File: config.mk
export PLATFORM = asap7
export DESIGN_NAME = mm_job_sched
export DESIGN_NICKNAME = d
export VERILOG_FILES = /design/src/rtl/mm_pkg.sv /design/src/rtl/mm_cmd_fifo.sv /design/src/rtl/mm_job_sched.sv
export SDC_FILE = /design/constraint.sdc
export NUM_CORES = 1
export LEC_CHECK = 0
export BUFFER_PORTS_ARGS = -buffer_cell BUFx2_ASAP7_75t_R
export CAP_MARGIN = 20
export CELL_PAD_IN_SITES_DETAIL_PLACEMENT = 1
export CELL_PAD_IN_SITES_GLOBAL_PLACEMENT = 1
export CORE_UTILIZATION = 49
export CORNER = BC
export DETAILED_ROUTE_END_ITERATION = 10
export PLACE_DENSITY = 0.85
export SETUP_SLACK_MARGIN = 20.0
export SLEW_MARGIN = 20
export SYNTH_ARGS = -nofsm -noshare
export SYNTH_HDL_FRONTEND = slang
export SYNTH_HIERARCHICAL = 1
export SYNTH_MINIMUM_KEEP_SIZE = 0
export SYNTH_SLANG_ARGS = --single-unit
File: constraint.sdc
# times in ps, capacitances in fF
create_clock -name clk -period 399 [get_ports clk]
set_input_delay 19.95 -clock clk [delete_from_list [all_inputs] [get_ports clk]]
set_output_delay 19.95 -clock clk [all_outputs]
set_load 1 [all_outputs]
File: src/rtl/mm_pkg.sv
`default_nettype none
// ============================================================================
// Module      : mm_pkg
// Description : Shared types and controller state codes for the matrix-multiply
//               job scheduler.
// Revision    : 1.0 - initial release
// ============================================================================
package mm_pkg;

    typedef enum logic [2:0] {
        IDLE = 3'd0,
        AS   = 3'd1,
        SA   = 3'd2,
        SB   = 3'd3,
        BS   = 3'd4
    } mode_e;

    localparam logic [3:0] ST_FREE        = 4'd0;
    localparam logic [3:0] ST_AS_WAITHASH = 4'd3;
    localparam logic [3:0] ST_SA_WAITHASH = 4'd7;
    localparam logic [3:0] ST_DEBUG       = 4'd15;

    typedef enum logic [2:0] {
        S_IDLE    = 3'd0,
        S_FETCH   = 3'd1,
        S_START   = 3'd2,
        S_RELEASE = 3'd3,
        S_RUN     = 3'd4,
        S_HASH    = 3'd5,
        S_DONE    = 3'd6
    } sched_st_e;

    function automatic logic mode_legal(input logic [2:0] mode);
        return (mode >= 3'd1) && (mode <= 3'd4);
    endfunction

    // Controller parks in one of these codes waiting for HASH_ready.
    function automatic logic is_parked(input logic [3:0] cs);
        return (cs == ST_AS_WAITHASH) || (cs == ST_SA_WAITHASH);
    endfunction

endpackage
`default_nettype wire

File: src/rtl/mm_cmd_fifo.sv
`default_nettype none
// ============================================================================
// Module      : mm_cmd_fifo
// Description : Show-ahead synchronous FIFO holding queued scheduler commands.
// Revision    : 1.0 - initial release
// ============================================================================
module mm_cmd_fifo #(
    parameter int WIDTH = 13,
    parameter int DEPTH = 4
) (
    input  logic             clk,
    input  logic             rst_n,
    input  logic             push,
    input  logic [WIDTH-1:0] push_data,
    input  logic             pop,
    output logic [WIDTH-1:0] pop_data,
    output logic             full,
    output logic             empty
);
    localparam int              c_ADDR_W = $clog2(DEPTH);
    localparam logic [c_ADDR_W:0] c_DEPTH = (c_ADDR_W + 1)'(DEPTH);

    logic [WIDTH-1:0]    r_mem [DEPTH];
    logic [c_ADDR_W-1:0] r_wr_ptr;
    logic [c_ADDR_W-1:0] r_rd_ptr;
    logic [c_ADDR_W:0]   r_count;
    logic                w_push;
    logic                w_pop;

    assign w_push   = push && !full;
    assign w_pop    = pop && !empty;
    assign full     = (r_count == c_DEPTH);
    assign empty    = (r_count == '0);
    assign pop_data = r_mem[r_rd_ptr];

    always_ff @(posedge clk) begin
        if (w_push) begin
            r_mem[r_wr_ptr] <= push_data;
        end
    end

    always_ff @(posedge clk or negedge rst_n) begin
        if (!rst_n) begin
            r_wr_ptr <= '0;
            r_rd_ptr <= '0;
            r_count  <= '0;
        end else begin
            if (w_push) begin
                r_wr_ptr <= r_wr_ptr + c_ADDR_W'(1);
            end
            if (w_pop) begin
                r_rd_ptr <= r_rd_ptr + c_ADDR_W'(1);
            end
            case ({w_push, w_pop})
                2'b10:   r_count <= r_count + (c_ADDR_W + 1)'(1);
                2'b01:   r_count <= r_count - (c_ADDR_W + 1)'(1);
                default: r_count <= r_count;
            endcase
        end
    end

endmodule
`default_nettype wire

File: src/rtl/mm_job_sched.sv
`default_nettype none
// ============================================================================
// Module      : mm_job_sched
// Description : Queues host matrix jobs and sequences them through the
//               multiply controller and the HASH generator handshake.
// Revision    : 1.0 - initial release
// ============================================================================
module mm_job_sched
    import mm_pkg::*;
#(
    parameter int FIFO_DEPTH = 4,
    parameter int BLK_W      = 10
) (
    input  logic             clk,
    input  logic             rst_n,
    input  logic             cmd_valid,
    output logic             cmd_ready,
    input  logic [2:0]       cmd_mode,
    input  logic [BLK_W-1:0] cmd_blocks,
    output logic [2:0]       mem_mode,
    output logic             calc_init,
    output logic             HASH_ready,
    input  logic [3:0]       core_state,
    output logic             hash_req,
    input  logic             hash_ack,
    output logic             job_done,
    output logic             job_err,
    output logic             busy,
    output logic [BLK_W-1:0] blocks_done
);
    localparam int c_ENTRY_W = 3 + BLK_W;

    sched_st_e          r_state;
    logic [2:0]         r_mode;
    logic [BLK_W-1:0]   r_target;
    logic [3:0]         r_core_state_q;

    logic               w_full;
    logic               w_empty;
    logic               w_pop;
    logic [c_ENTRY_W-1:0] w_head;
    logic [2:0]         w_head_mode;
    logic [BLK_W-1:0]   w_head_blocks;
    logic               w_block_event;
    logic               w_ack;
    logic [BLK_W-1:0]   w_blocks_inc;

    assign cmd_ready     = !w_full;
    assign w_pop         = (r_state == S_IDLE) && !w_empty;
    assign w_head_mode   = w_head[c_ENTRY_W-1 -: 3];
    assign w_head_blocks = w_head[BLK_W-1:0];
    assign w_ack         = hash_req && hash_ack;
    assign w_block_event = is_parked(core_state) && !is_parked(r_core_state_q);
    assign w_blocks_inc  = (blocks_done == '1) ? blocks_done : blocks_done + BLK_W'(1);

    mm_cmd_fifo #(
        .WIDTH (c_ENTRY_W),
        .DEPTH (FIFO_DEPTH)
    ) u_cmd_fifo (
        .clk       (clk),
        .rst_n     (rst_n),
        .push      (cmd_valid && cmd_ready),
        .push_data ({cmd_mode, cmd_blocks}),
        .pop       (w_pop),
        .pop_data  (w_head),
        .full      (w_full),
        .empty     (w_empty)
    );

    always_ff @(posedge clk or negedge rst_n) begin
        if (!rst_n) begin
            r_state        <= S_IDLE;
            r_mode         <= '0;
            r_target       <= '0;
            r_core_state_q <= '0;
            mem_mode       <= '0;
            calc_init      <= 1'b0;
            HASH_ready     <= 1'b0;
            hash_req       <= 1'b0;
            job_done       <= 1'b0;
            job_err        <= 1'b0;
            busy           <= 1'b0;
            blocks_done    <= '0;
        end else begin
            calc_init      <= 1'b0;
            HASH_ready     <= 1'b0;
            job_done       <= 1'b0;
            job_err        <= 1'b0;
            r_core_state_q <= core_state;
            case (r_state)
                S_IDLE: begin
                    if (!w_empty) begin
                        r_mode      <= w_head_mode;
                        r_target    <= w_head_blocks;
                        blocks_done <= '0;
                        if (!mode_legal(w_head_mode)) begin
                            job_err <= 1'b1;
                        end else if (w_head_blocks == '0) begin
                            job_done <= 1'b1;
                        end else begin
                            hash_req <= 1'b1;
                            busy     <= 1'b1;
                            r_state  <= S_FETCH;
                        end
                    end
                end
                S_FETCH: begin
                    if (w_ack) begin
                        hash_req <= 1'b0;
                        r_state  <= S_START;
                    end
                end
                S_START: begin
                    mem_mode  <= r_mode;
                    calc_init <= 1'b1;
                    r_state   <= S_RELEASE;
                end
                S_RELEASE: begin
                    // A controller left parked by the previous job needs a kick.
                    HASH_ready <= is_parked(core_state);
                    r_state    <= S_RUN;
                end
                S_RUN: begin
                    if (w_block_event) begin
                        blocks_done <= w_blocks_inc;
                        if (w_blocks_inc == r_target) begin
                            job_done <= 1'b1;
                            r_state  <= S_DONE;
                        end else begin
                            hash_req <= 1'b1;
                            r_state  <= S_HASH;
                        end
                    end
                end
                S_HASH: begin
                    if (w_ack) begin
                        hash_req   <= 1'b0;
                        HASH_ready <= 1'b1;
                        r_state    <= S_RUN;
                    end
                end
                S_DONE: begin
                    busy    <= 1'b0;
                    r_state <= S_IDLE;
                end
                default: begin
                    hash_req <= 1'b0;
                    busy     <= 1'b0;
                    r_state  <= S_IDLE;
                end
            endcase
        end
    end

endmodule
`default_nettype wire

==> results of run 1 <==
-- layout make-up --
type	instances	area share, %
Clock buffer	13	2.06
Clock inverter	3	0.299
Inverter	66	3.50
Multi-Input combinational cell	354	42.6
Sequential cell	97	38.9
Tap cell	90	3.16
Tie cell	45	2.37
Timing Repair Buffer	80	7.17
-- flip-flops by register name (all words and copies together) (netlist names), 2 cells and up --
| register | count |
|---|---|
| mem_mode | 3 |
| u_cmd_fifo/r_rd_ptr | 2 |
| r_state | 3 |
| r_core_state_q | 3 |
| u_cmd_fifo/r_count | 3 |
| u_cmd_fifo/r_wr_ptr | 2 |
| r_target | 10 |
| r_mode | 3 |
| u_cmd_fifo/r_mem | 52 |
| blocks_done | 10 |
-- power by group --
part / internal [uW] / switching, uW / leakage (uW) / total [uW]
clock: 111 / 127 / 0.00159 / 238
sequential: 607 / 138 / 0.0126 / 745
combinational: 492 / 452 / 0.0302 / 945
total: 1210 / 717 / 0.0445 / 1930
-- cells in the mapped netlist --
master / n
NAND2x1: 76
INVx1: 65
OA21x2: 62
DFFHQNx1: 52
DFFASRHQNx1: 45
AO21x1: 44
AND3x1: 32
BUFx2: 18
NOR2x1: 17
OA211x2: 16
AND2x2: 15
OAI21x1: 14
OR4x1: 14
OR3x1: 13
BUFx6f: 10
AO21x2: 9
OR2x2: 6
NOR3x1: 5
BUFx12f: 4
AND4x1: 3
AO211x2: 3
AO221x1: 3
AO32x1: 3
AOI21x1: 3
BUFx3: 3
XNOR2x2: 3
XOR2x2: 3
AOI211x1: 2
NAND2x2: 2
TIEHIx1: 2
AND2x4: 1
AND5x1: 1
AO22x1: 1
INVx2: 1
OA22x2: 1
OR5x1: 1
XNOR2x1: 1
-- layer usage --
metal	GRT usage (%)	share of wire, %
M2	18.6	38
M3	19.8	54
M4	1.73	5.2
M5	2.66	2.3
M6	0	0
M7	0	0
-- stage by stage --
stage               setup slack, ps  std cells  total power, uW  hold slack, ps
floorplan                       107        597             1630            3.05
global placement               84.8        695             1670            22.1
detailed placement             80.3        695             1690            22.2
CTS                            77.6        748             1930            2.41
global route                   68.1        748             2000           0.224
finish                         74.2        748             1930            4.86
-- logic make-up after synthesis --
group / count (synthesis) / share of synthesized area [%]
compound gates: 161 / 22.9
other cells: 2 / 0.117
simple gates: 186 / 22.9
flops: 97 / 43.2
xor+xnor: 7 / 1.52
buf+inv: 101 / 9.36
-- worst paths after layout --
path	from	to	slack [ps]	cells past startpoint
min	rst_n	r_core_state_q[3]	5	2
min reg2reg	mem_mode[2]	mem_mode[2]	40	1
min in group clk	core_state[3]	r_core_state_q[3]	5	4
max reg2reg	blocks_done[0]	r_state[0]	74	7
max in group asynchronous	rst_n	u_cmd_fifo/r_wr_ptr[1]	356	2
max	blocks_done[0]	r_state[0]	74	7
-- placed cells by master (no fill, tap or decap), types with 3 or more instances in the layout --
cell | netlist | layout
OR3x1 | 13 | 13
DFFASRHQNx1 | 45 | 45
NOR3x1 | 5 | 5
OR2x2 | 6 | 6
AOI21x1 | 3 | 3
NAND2x1 | 76 | 76
AO211x2 | 3 | 3
AO221x1 | 3 | 3
AO32x1 | 3 | 3
DFFHQNx1 | 52 | 52
AND2x2 | 15 | 15
AO21x1 | 44 | 44
INVx1 | 65 | 65
AND4x1 | 3 | 3
AND3x1 | 32 | 32
TIEHIx1 | 2 | 45
NOR2x1 | 17 | 17
BUFx3 | 3 | 3
OAI21x1 | 14 | 14
BUFx4 | 0 | 9
AO21x2 | 9 | 9
XNOR2x2 | 3 | 3
BUFx2 | 18 | 76
XOR2x2 | 3 | 3
OR4x1 | 14 | 14
OA21x2 | 62 | 62
OA211x2 | 16 | 16
-- timing repair --
item | CTS | global route
hold buffers | 37 | 0
endpoints found under the hold margin | 76 | 0
endpoints found under the setup margin | 0 | 0
gates resized for setup | 0 | 0
==> impl_metrics.py, run 1 <==
metrics = {
    "power": {
        "ir_drop_mv": 4.89,
        "cellPowerDensity_nw_per_um2": 23200,
        "p_leak_uw": 0.0445,
    },
    "finish": {
        "filler_cell_count": 1068,
        "drive_gt1_share_pct": 33.1,
        "area_growth_pct": 11.2,
        "multiInputGateArea_um2": 35.3,
        "antenna_cells": 0,
        "finalInstanceArea_um2": 82.9,
        "nets": 674,
        "regArea_um2": 32.2,
        "finish.utilization_pct": 55.4,
    },
    "sta": {
        "min_period_over_period_pct": 81.4,
        "maxSlewHeadroom_pct": 45.9,
        "rsz0062_at_grt": "no",
        "hold_viol_final": 0,
        "drv_slew": 0,
        "final.setup_skew_ps": 3.14,
        "min_period_ps": 325,
        "setup_tns_ps": 0,
        "fmax_mhz": 3080,
        "tightest_slew_ps": 173,
        "setup_violations": 0,
    },
    "grt": {
        "grt_pass1_wl_um": 2400,
        "grt_pass1_vias": 5054,
        "grt-ovfl-total": 0,
        "grt_max_degree": 55,
        "grt.total_usage_pct": 8.86,
    },
    "detailed_routing": {
        "route.antenna.remaining_nets": 0,
        "drc": 0,
        "route.m4.wl_um": 75,
        "route.m3.wl_um": 777,
        "num_vias": 5061,
        "wl_m2_um": 549,
        "wirelength_um": 1440,
        "drt_pre_antenna_iters": 3,
        "wl_per_cell_um": 1.92,
        "dr.first_iter.drc_count": 118,
        "vias_per_cell": 6.77,
    },
    "setup_path": {
        "crit_fanout": 17,
        "cp_num_buf_inv": 0,
        "cp-end-kind": "flip-flop",
        "criticalPathCategory": "reg2reg",
        "critPathMaxStageDelay_ps": 73,
        "arrival_ps": 370,
        "timing.critical_path.cells": "OR4x1, AND2x2, OR4x1, AO221x1, OR5x1, OR3x1, AO32x1",
        "crit_path_frequent_cell": "OR4x1",
        "startpoint_type": "flip-flop",
        "critPathSlowestCell": "OR4x1",
        "critPathRequiredTime_ps": 445,
        "crit_family": "simple AND/OR/NAND/NOR gates",
    },
    "clocking": {
        "clk_latency_ps": 49,
        "post_cts.repair.setup_buffers": 0,
        "htree_levels": 3,
        "tritoncts": "built",
        "cts.sinks": 97,
        "clk_pin_slew_ps": 22,
        "clock_path_buffers": 2,
        "cts_root_buffer": "BUFx4",
        "cts_made_buffers": 9,
    },
    "worst_hold_path": {
        "hold_class": "in2async",
    },
    "yosys": {
        "syn_area_um2": 74.6,
        "ys_seq_area_share_pct": 43.2,
        "yosys.area.top_type_share_pct": 22.9,
        "syn_inst": 554,
        "yosys-top-cells-area": "DFFASRHQNx1 23%, DFFHQNx1 20%, NAND2x1 8.9%, OA21x2 8.5%, AO21x1 5.2%",
        "ys_warn_count": 33,
        "avgSynthCellArea_um2": 0.135,
        "yosys_register_bits": 97,
        "synth_cell_type_count": 37,
        "synth_top_area_cell": "DFFASRHQNx1",
    },
    "flow_run": {
        "cap_viol_max_count": 0,
    },
    "run_status": {
        "outcome": "completed",
    },
    "floorplanning": {
        "num_rows": 45,
        "fp.dieW_um": 14.3,
        "pin_count": 41,
        "initial_core_util_pct": 49.9,
        "coreArea_um2": 150,
        "die_area_um2": 206,
        "die_y_um": 14.3,
    },
    "placement": {
        "port_buffers": 39,
        "placed_area_um2": 78.3,
        "post-dp-hpwl_um": 948,
        "place_congestion": 0.531,
    },
}
No activity file was read; power rests on OpenSTA's default activity.
==> run 2: changes to the inputs <==
==> constraint.sdc (replaced) <==
# times in ps, capacitances in fF
create_clock -name clk -period 300 [get_ports clk]
set_input_delay 15 -clock clk [delete_from_list [all_inputs] [get_ports clk]]
set_output_delay 15 -clock clk [all_outputs]
set_load 1 [all_outputs]
==> impl_metrics.py, run 2 (same netlist as run 1, synthesis figures left out) <==
metrics = {
    "setup_path": {
        "criticalPathCategory": "reg2reg",
        "cp-end-kind": "flip-flop",
        "arrival_ps": 339,
        "r2r_start": "u_cmd_fifo/r_rd_ptr[0]",
        "startpoint_type": "flip-flop",
        "critPathRequiredTime_ps": 345,
        "crit_fanout": 8,
        "startpoint": "u_cmd_fifo/r_rd_ptr[0]",
    },
    "power": {
        "power_uw": 2650,
        "ir_drop_mv": 6.64,
        "cellPowerDensity_nw_per_um2": 30800,
        "p_leak_uw": 0.0478,
    },
    "sta": {
        "fmax_mhz": 3400,
        "min_period_ps": 294,
        "setup_violations": 0,
        "min_period_over_period_pct": 97.9,
        "maxSlewHeadroom_pct": 53.9,
        "final.setup_skew_ps": 4.51,
        "rsz0062_at_grt": "yes",
        "hold_viol_final": 0,
        "tightest_slew_ps": 147,
        "setup_tns_ps": 0,
        "drv_slew": 0,
    },
    "clocking": {
        "cts.sinks": 97,
        "htree_levels": 3,
        "clk_pin_slew_ps": 24,
        "clk_latency_ps": 50,
        "tritoncts": "built",
        "clock_path_buffers": 2,
        "cts_made_buffers": 9,
        "cts_root_buffer": "BUFx4",
    },
    "grt": {
        "grt_pass1_wl_um": 2510,
        "grt.total_usage_pct": 9.28,
        "grt-ovfl-total": 0,
        "grtUsagem4_pct": 1.60,
        "busiest_layer": "M3",
        "m3_usage_pct": 20.8,
        "grt_max_degree": 46,
        "grt_pass1_vias": 5196,
        "m2_usage_pct": 20.2,
    },
    "placement": {
        "port_buffers": 39,
        "post-dp-hpwl_um": 1020,
        "place_congestion": 0.529,
    },
    "detailed_routing": {
        "wl_per_cell_um": 1.97,
        "dr.first_iter.drc_count": 118,
        "route.antenna.remaining_nets": 0,
        "vias_per_cell": 6.71,
        "num_vias": 5257,
        "drc": 0,
        "drt_pre_antenna_iters": 4,
        "wirelength_um": 1540,
    },
    "floorplanning": {
        "die_area_um2": 206,
        "coreArea_um2": 150,
        "pin_count": 41,
        "initial_core_util_pct": 49.9,
        "num_rows": 45,
        "die_y_um": 14.3,
        "fp.dieW_um": 14.3,
    },
    "finish": {
        "drive_gt1_share_pct": 36.7,
        "largest_reg_flops": 52,
        "layout_commonest_cell": "BUFx2",
        "antenna_cells": 0,
        "layout_common_cells": "86 x BUFx2, 76 x NAND2x1, 65 x INVx1, 62 x OA21x2, 52 x DFFHQNx1",
        "nets": 709,
        "regMostFlops": "u_cmd_fifo/r_mem",
        "largestRegisters": "u_cmd_fifo/r_mem (52), blocks_done (10), r_target (10)",
        "area_growth_pct": 15.6,
    },
    "run_status": {
        "outcome": "completed",
    },
    "worst_hold_path": {
        "hold_class": "in2reg",
        "min-delay-start": "cmd_mode[2]",
    },
    "flow_run": {
        "cap_viol_max_count": 0,
    },
}
run 2: cell types whose count changed in the layout (fill, tap and decap cells not counted), moves of 2 or more:
cell / change
BUFx4f: +3
BUFx3: +16
BUFx2: +10
BUFx6f: +4
INVx3: -2
INVx4: +2
run 2: layout make-up:
| class | instances | area, um2 |
|---|---|---|
| tie cells | 45 | 1.97 |
| flip-flops and latches | 97 | 32.2 |
| well taps | 90 | 2.62 |
| inverters | 66 | 2.90 |
| fillers | 1111 | 63.4 |
| clock buffers | 12 | 1.39 |
| multi-input cells | 354 | 35.3 |
| repair buffers | 115 | 9.48 |
| clock inverters | 4 | 0.335 |
run 2: through the flow:
step           instance area [um2]  cells  util [%]  hold WS (ps)  setup WS [ps]
2_1_floorplan                 76.6    597         -         -1.90           20.2
3_3_place_gp                  80.0    712      53.5          17.2           5.11
3_5_place_dp                  80.0    712      53.5          17.5           2.37
4_1_cts                       86.1    781      57.5        0.0137           9.24
5_1_grt                       86.2    783      57.7         0.120         -0.712
6_report                      86.2    783      57.7         0.655           6.18
run 2: routing by layer:
| layer | vias to the layer above | part of all wire (%) | wire length (um) |
|---|---|---|---|
| M1 | 2069 | - | - |
| M2 | 2962 | 39 | 601 |
| M3 | 197 | 53 | 823 |
| M4 | 29 | 5.8 | 89 |
| M5 | 0 | 1.7 | 26 |
| M6 | 0 | 0 | 0 |
| M7 | - | 0 | 0 |
run 2: worst max-delay path, stage by stage (launching register included):
cell	delay [ps]
DFFASRHQNx1	55
BUFx10	25
BUFx3	15
NAND2x1	6
OA21x2	14
AO21x1	17
OR4x1	26
OR4x1	30
AND4x1	14
AO21x1	18
AO21x1	19
OA211x2	26
AO32x1	21
run 2: path summary, 6_finish.rpt:
path | end | slack [ps] | cells after the start
max in group asynchronous | u_cmd_fifo/r_wr_ptr[0] | 265 | 2
min in group asynchronous | r_core_state_q[0] | 2 | 2
worst min-delay path | u_cmd_fifo/r_mem[1][12] | 0.7 | 4
worst max-delay path | r_state[0] | 6 | 12
worst max register to register | r_state[0] | 6 | 12
worst min register to register | mem_mode[2] | 40 | 1
run 2: power breakdown:
group	switching, uW	internal (uW)
sequential	166	808
clock	171	119
combinational	649	741
run 2: repair_timing:
item                                    in CTS  in global routing
gates resized for setup                      6                  2
endpoints found under the setup margin       2                  4
setup buffers                                6                  0
pin swaps                                    4                  1
hold endpoints to repair                   103                  2
hold buffers                                45                  2
cloned                                       2                  0
==> run 3: changes to the inputs <==
--- a/config.mk
+++ b/config.mk
@@ -12,7 +12,7 @@
 export CORE_UTILIZATION = 49
 export CORNER = BC
 export DETAILED_ROUTE_END_ITERATION = 10
-export PLACE_DENSITY = 0.85
+export PLACE_DENSITY = 0.91
 export SETUP_SLACK_MARGIN = 20.0
 export SLEW_MARGIN = 20
 export SYNTH_ARGS = -nofsm -noshare
==> impl_metrics.py, run 3 (same netlist as run 1, synthesis figures left out) <==
metrics = {
    "run_status": {
        "outcome": "finished with violations",
        "violations": "negative hold slack",
    },
    "grt": {
        "grt_max_degree": 46,
        "grt-ovfl-total": 0,
        "grt.total_usage_pct": 9.71,
        "grt_pass1_vias": 5241,
        "grt_pass1_wl_um": 2600,
    },
    "finish": {
        "layout_commonest_cell": "BUFx2",
        "drive_gt1_share_pct": 37.2,
        "antenna_cells": 0,
        "layout_common_cells": "90 x BUFx2, 75 x NAND2x1, 64 x INVx1, 62 x OA21x2, 52 x DFFHQNx1",
        "largestRegisters": "u_cmd_fifo/r_mem (52), blocks_done (10), r_target (10)",
        "largest_reg_flops": 52,
        "nets": 713,
        "area_growth_pct": 16.9,
        "regMostFlops": "u_cmd_fifo/r_mem",
    },
    "clocking": {
        "htree_levels": 3,
        "tritoncts": "built",
        "clk_pin_slew_ps": 23,
        "cts_root_buffer": "BUFx4",
        "cts.sinks": 97,
        "clock_path_buffers": 2,
        "clk_latency_ps": 50,
        "cts_made_buffers": 9,
    },
    "sta": {
        "holdWs_ps": -0.443,
        "min_period_ps": 299,
        "fmax_mhz": 3350,
        "min_period_over_period_pct": 99.6,
        "setup_tns_ps": 0,
        "maxSlewHeadroom_pct": 50.4,
        "drv_slew": 0,
        "hold_viol_final": 1,
        "rsz0062_at_grt": "yes",
        "setup_violations": 0,
        "setup_ws_ps": 1.32,
        "final.setup_skew_ps": 3.86,
        "tightest_slew_ps": 159,
    },
    "floorplanning": {
        "fp.dieW_um": 14.3,
        "initial_core_util_pct": 49.9,
        "coreArea_um2": 150,
        "die_y_um": 14.3,
        "num_rows": 45,
        "die_area_um2": 206,
        "pin_count": 41,
    },
    "detailed_routing": {
        "wl_per_cell_um": 2.04,
        "drc": 0,
        "wirelength_um": 1610,
        "route.antenna.remaining_nets": 0,
        "num_vias": 5318,
        "dr.first_iter.drc_count": 123,
        "drt_pre_antenna_iters": 4,
        "vias_per_cell": 6.76,
    },
    "setup_path": {
        "arrival_ps": 344,
        "startpoint_type": "flip-flop",
        "criticalPathCategory": "reg2reg",
        "cp-end-kind": "flip-flop",
        "critPathRequiredTime_ps": 346,
        "r2r_slack_ps": 1,
        "crit_fanout": 8,
    },
    "placement": {
        "post-dp-hpwl_um": 1020,
        "pre_cts_slack_ps": -5.13,
        "port_buffers": 39,
        "place_congestion": 0.532,
    },
    "worst_hold_path": {
        "hold_class": "in2async",
    },
    "power": {
        "p_leak_uw": 0.0487,
        "ir_drop_mv": 6.98,
        "cellPowerDensity_nw_per_um2": 31400,
    },
    "flow_run": {
        "cap_viol_max_count": 0,
    },
}
## run 3: stage by stage
stage / hold WS (ps) / cells / util (%) / instance area, um2 / power, uW
floorplan: -1.90 / 597 / - / 76.6 / 2180
global placement: 17.2 / 707 / 53.1 / 79.5 / 2250
detailed placement: 17.6 / 707 / 53.1 / 79.5 / 2280
CTS: 0.0768 / 782 / 58.0 / 86.8 / 2700
global route: 0.0873 / 787 / 58.3 / 87.2 / 2820
finish: -0.443 / 787 / 58.3 / 87.2 / 2740
## run 3: repair_timing
| item | 4_1_cts | 5_1_grt |
|---|---|---|
| pin swaps | 5 | 2 |
| hold buffers | 49 | 2 |
| resized for setup | 11 | 0 |
| setup buffers | 9 | 3 |
| endpoints found under the setup margin | 2 | 4 |
| hold endpoints to repair | 103 | 2 |
| cloned | 1 | 0 |
## run 3: cell type report
type / count / area, um2
repair buffers: 119 / 10.1
flip-flops and latches: 97 / 32.2
clock buffers: 12 / 1.71
well taps: 90 / 2.62
inverters: 66 / 2.92
tie cells: 45 / 1.97
multi-input cells: 354 / 35.4
clock inverters: 4 / 0.306
fillers: 1101 / 62.4
## run 3: worst paths after layout
kind	end	start	cells past startpoint
min in group clk	u_cmd_fifo/r_mem[1][7]	cmd_blocks[7]	4
max in group asynchronous	u_cmd_fifo/r_wr_ptr[0]	rst_n	2
worst min register to register	mem_mode[2]	mem_mode[2]	1
worst max register to register	r_state[0]	u_cmd_fifo/r_rd_ptr[0]	13
worst max-delay path	r_state[0]	u_cmd_fifo/r_rd_ptr[0]	13
worst min-delay path	r_core_state_q[3]	rst_n	2
## run 3: report_power, final
| group | internal [uW] | switching, uW |
|---|---|---|
| Clock | 154 | 173 |
| Combinational | 766 | 650 |
| Sequential | 808 | 185 |
## run 3: critical path, stage by stage (launching register included)
cell         delay (ps)
DFFASRHQNx1          50
BUFx10               22
BUFx12f              13
BUFx12f              13
NAND2x1               7
OA21x2               14
AO21x1               17
OR4x1                27
OR4x1                30
AND4x1               14
AO21x1               18
AO21x1               18
OA211x2              25
AO32x1               21
## run 3: per-layer routing
layer | global-route usage, % | up-vias | routed length [um]
M1 | - | 2078 | -
M2 | 20.8 | 2995 | 618
M3 | 21.7 | 215 | 867
M4 | 1.87 | 30 | 87
M5 | 2.56 | 0 | 31
M6 | 0 | 0 | 0
M7 | 0 | - | 0
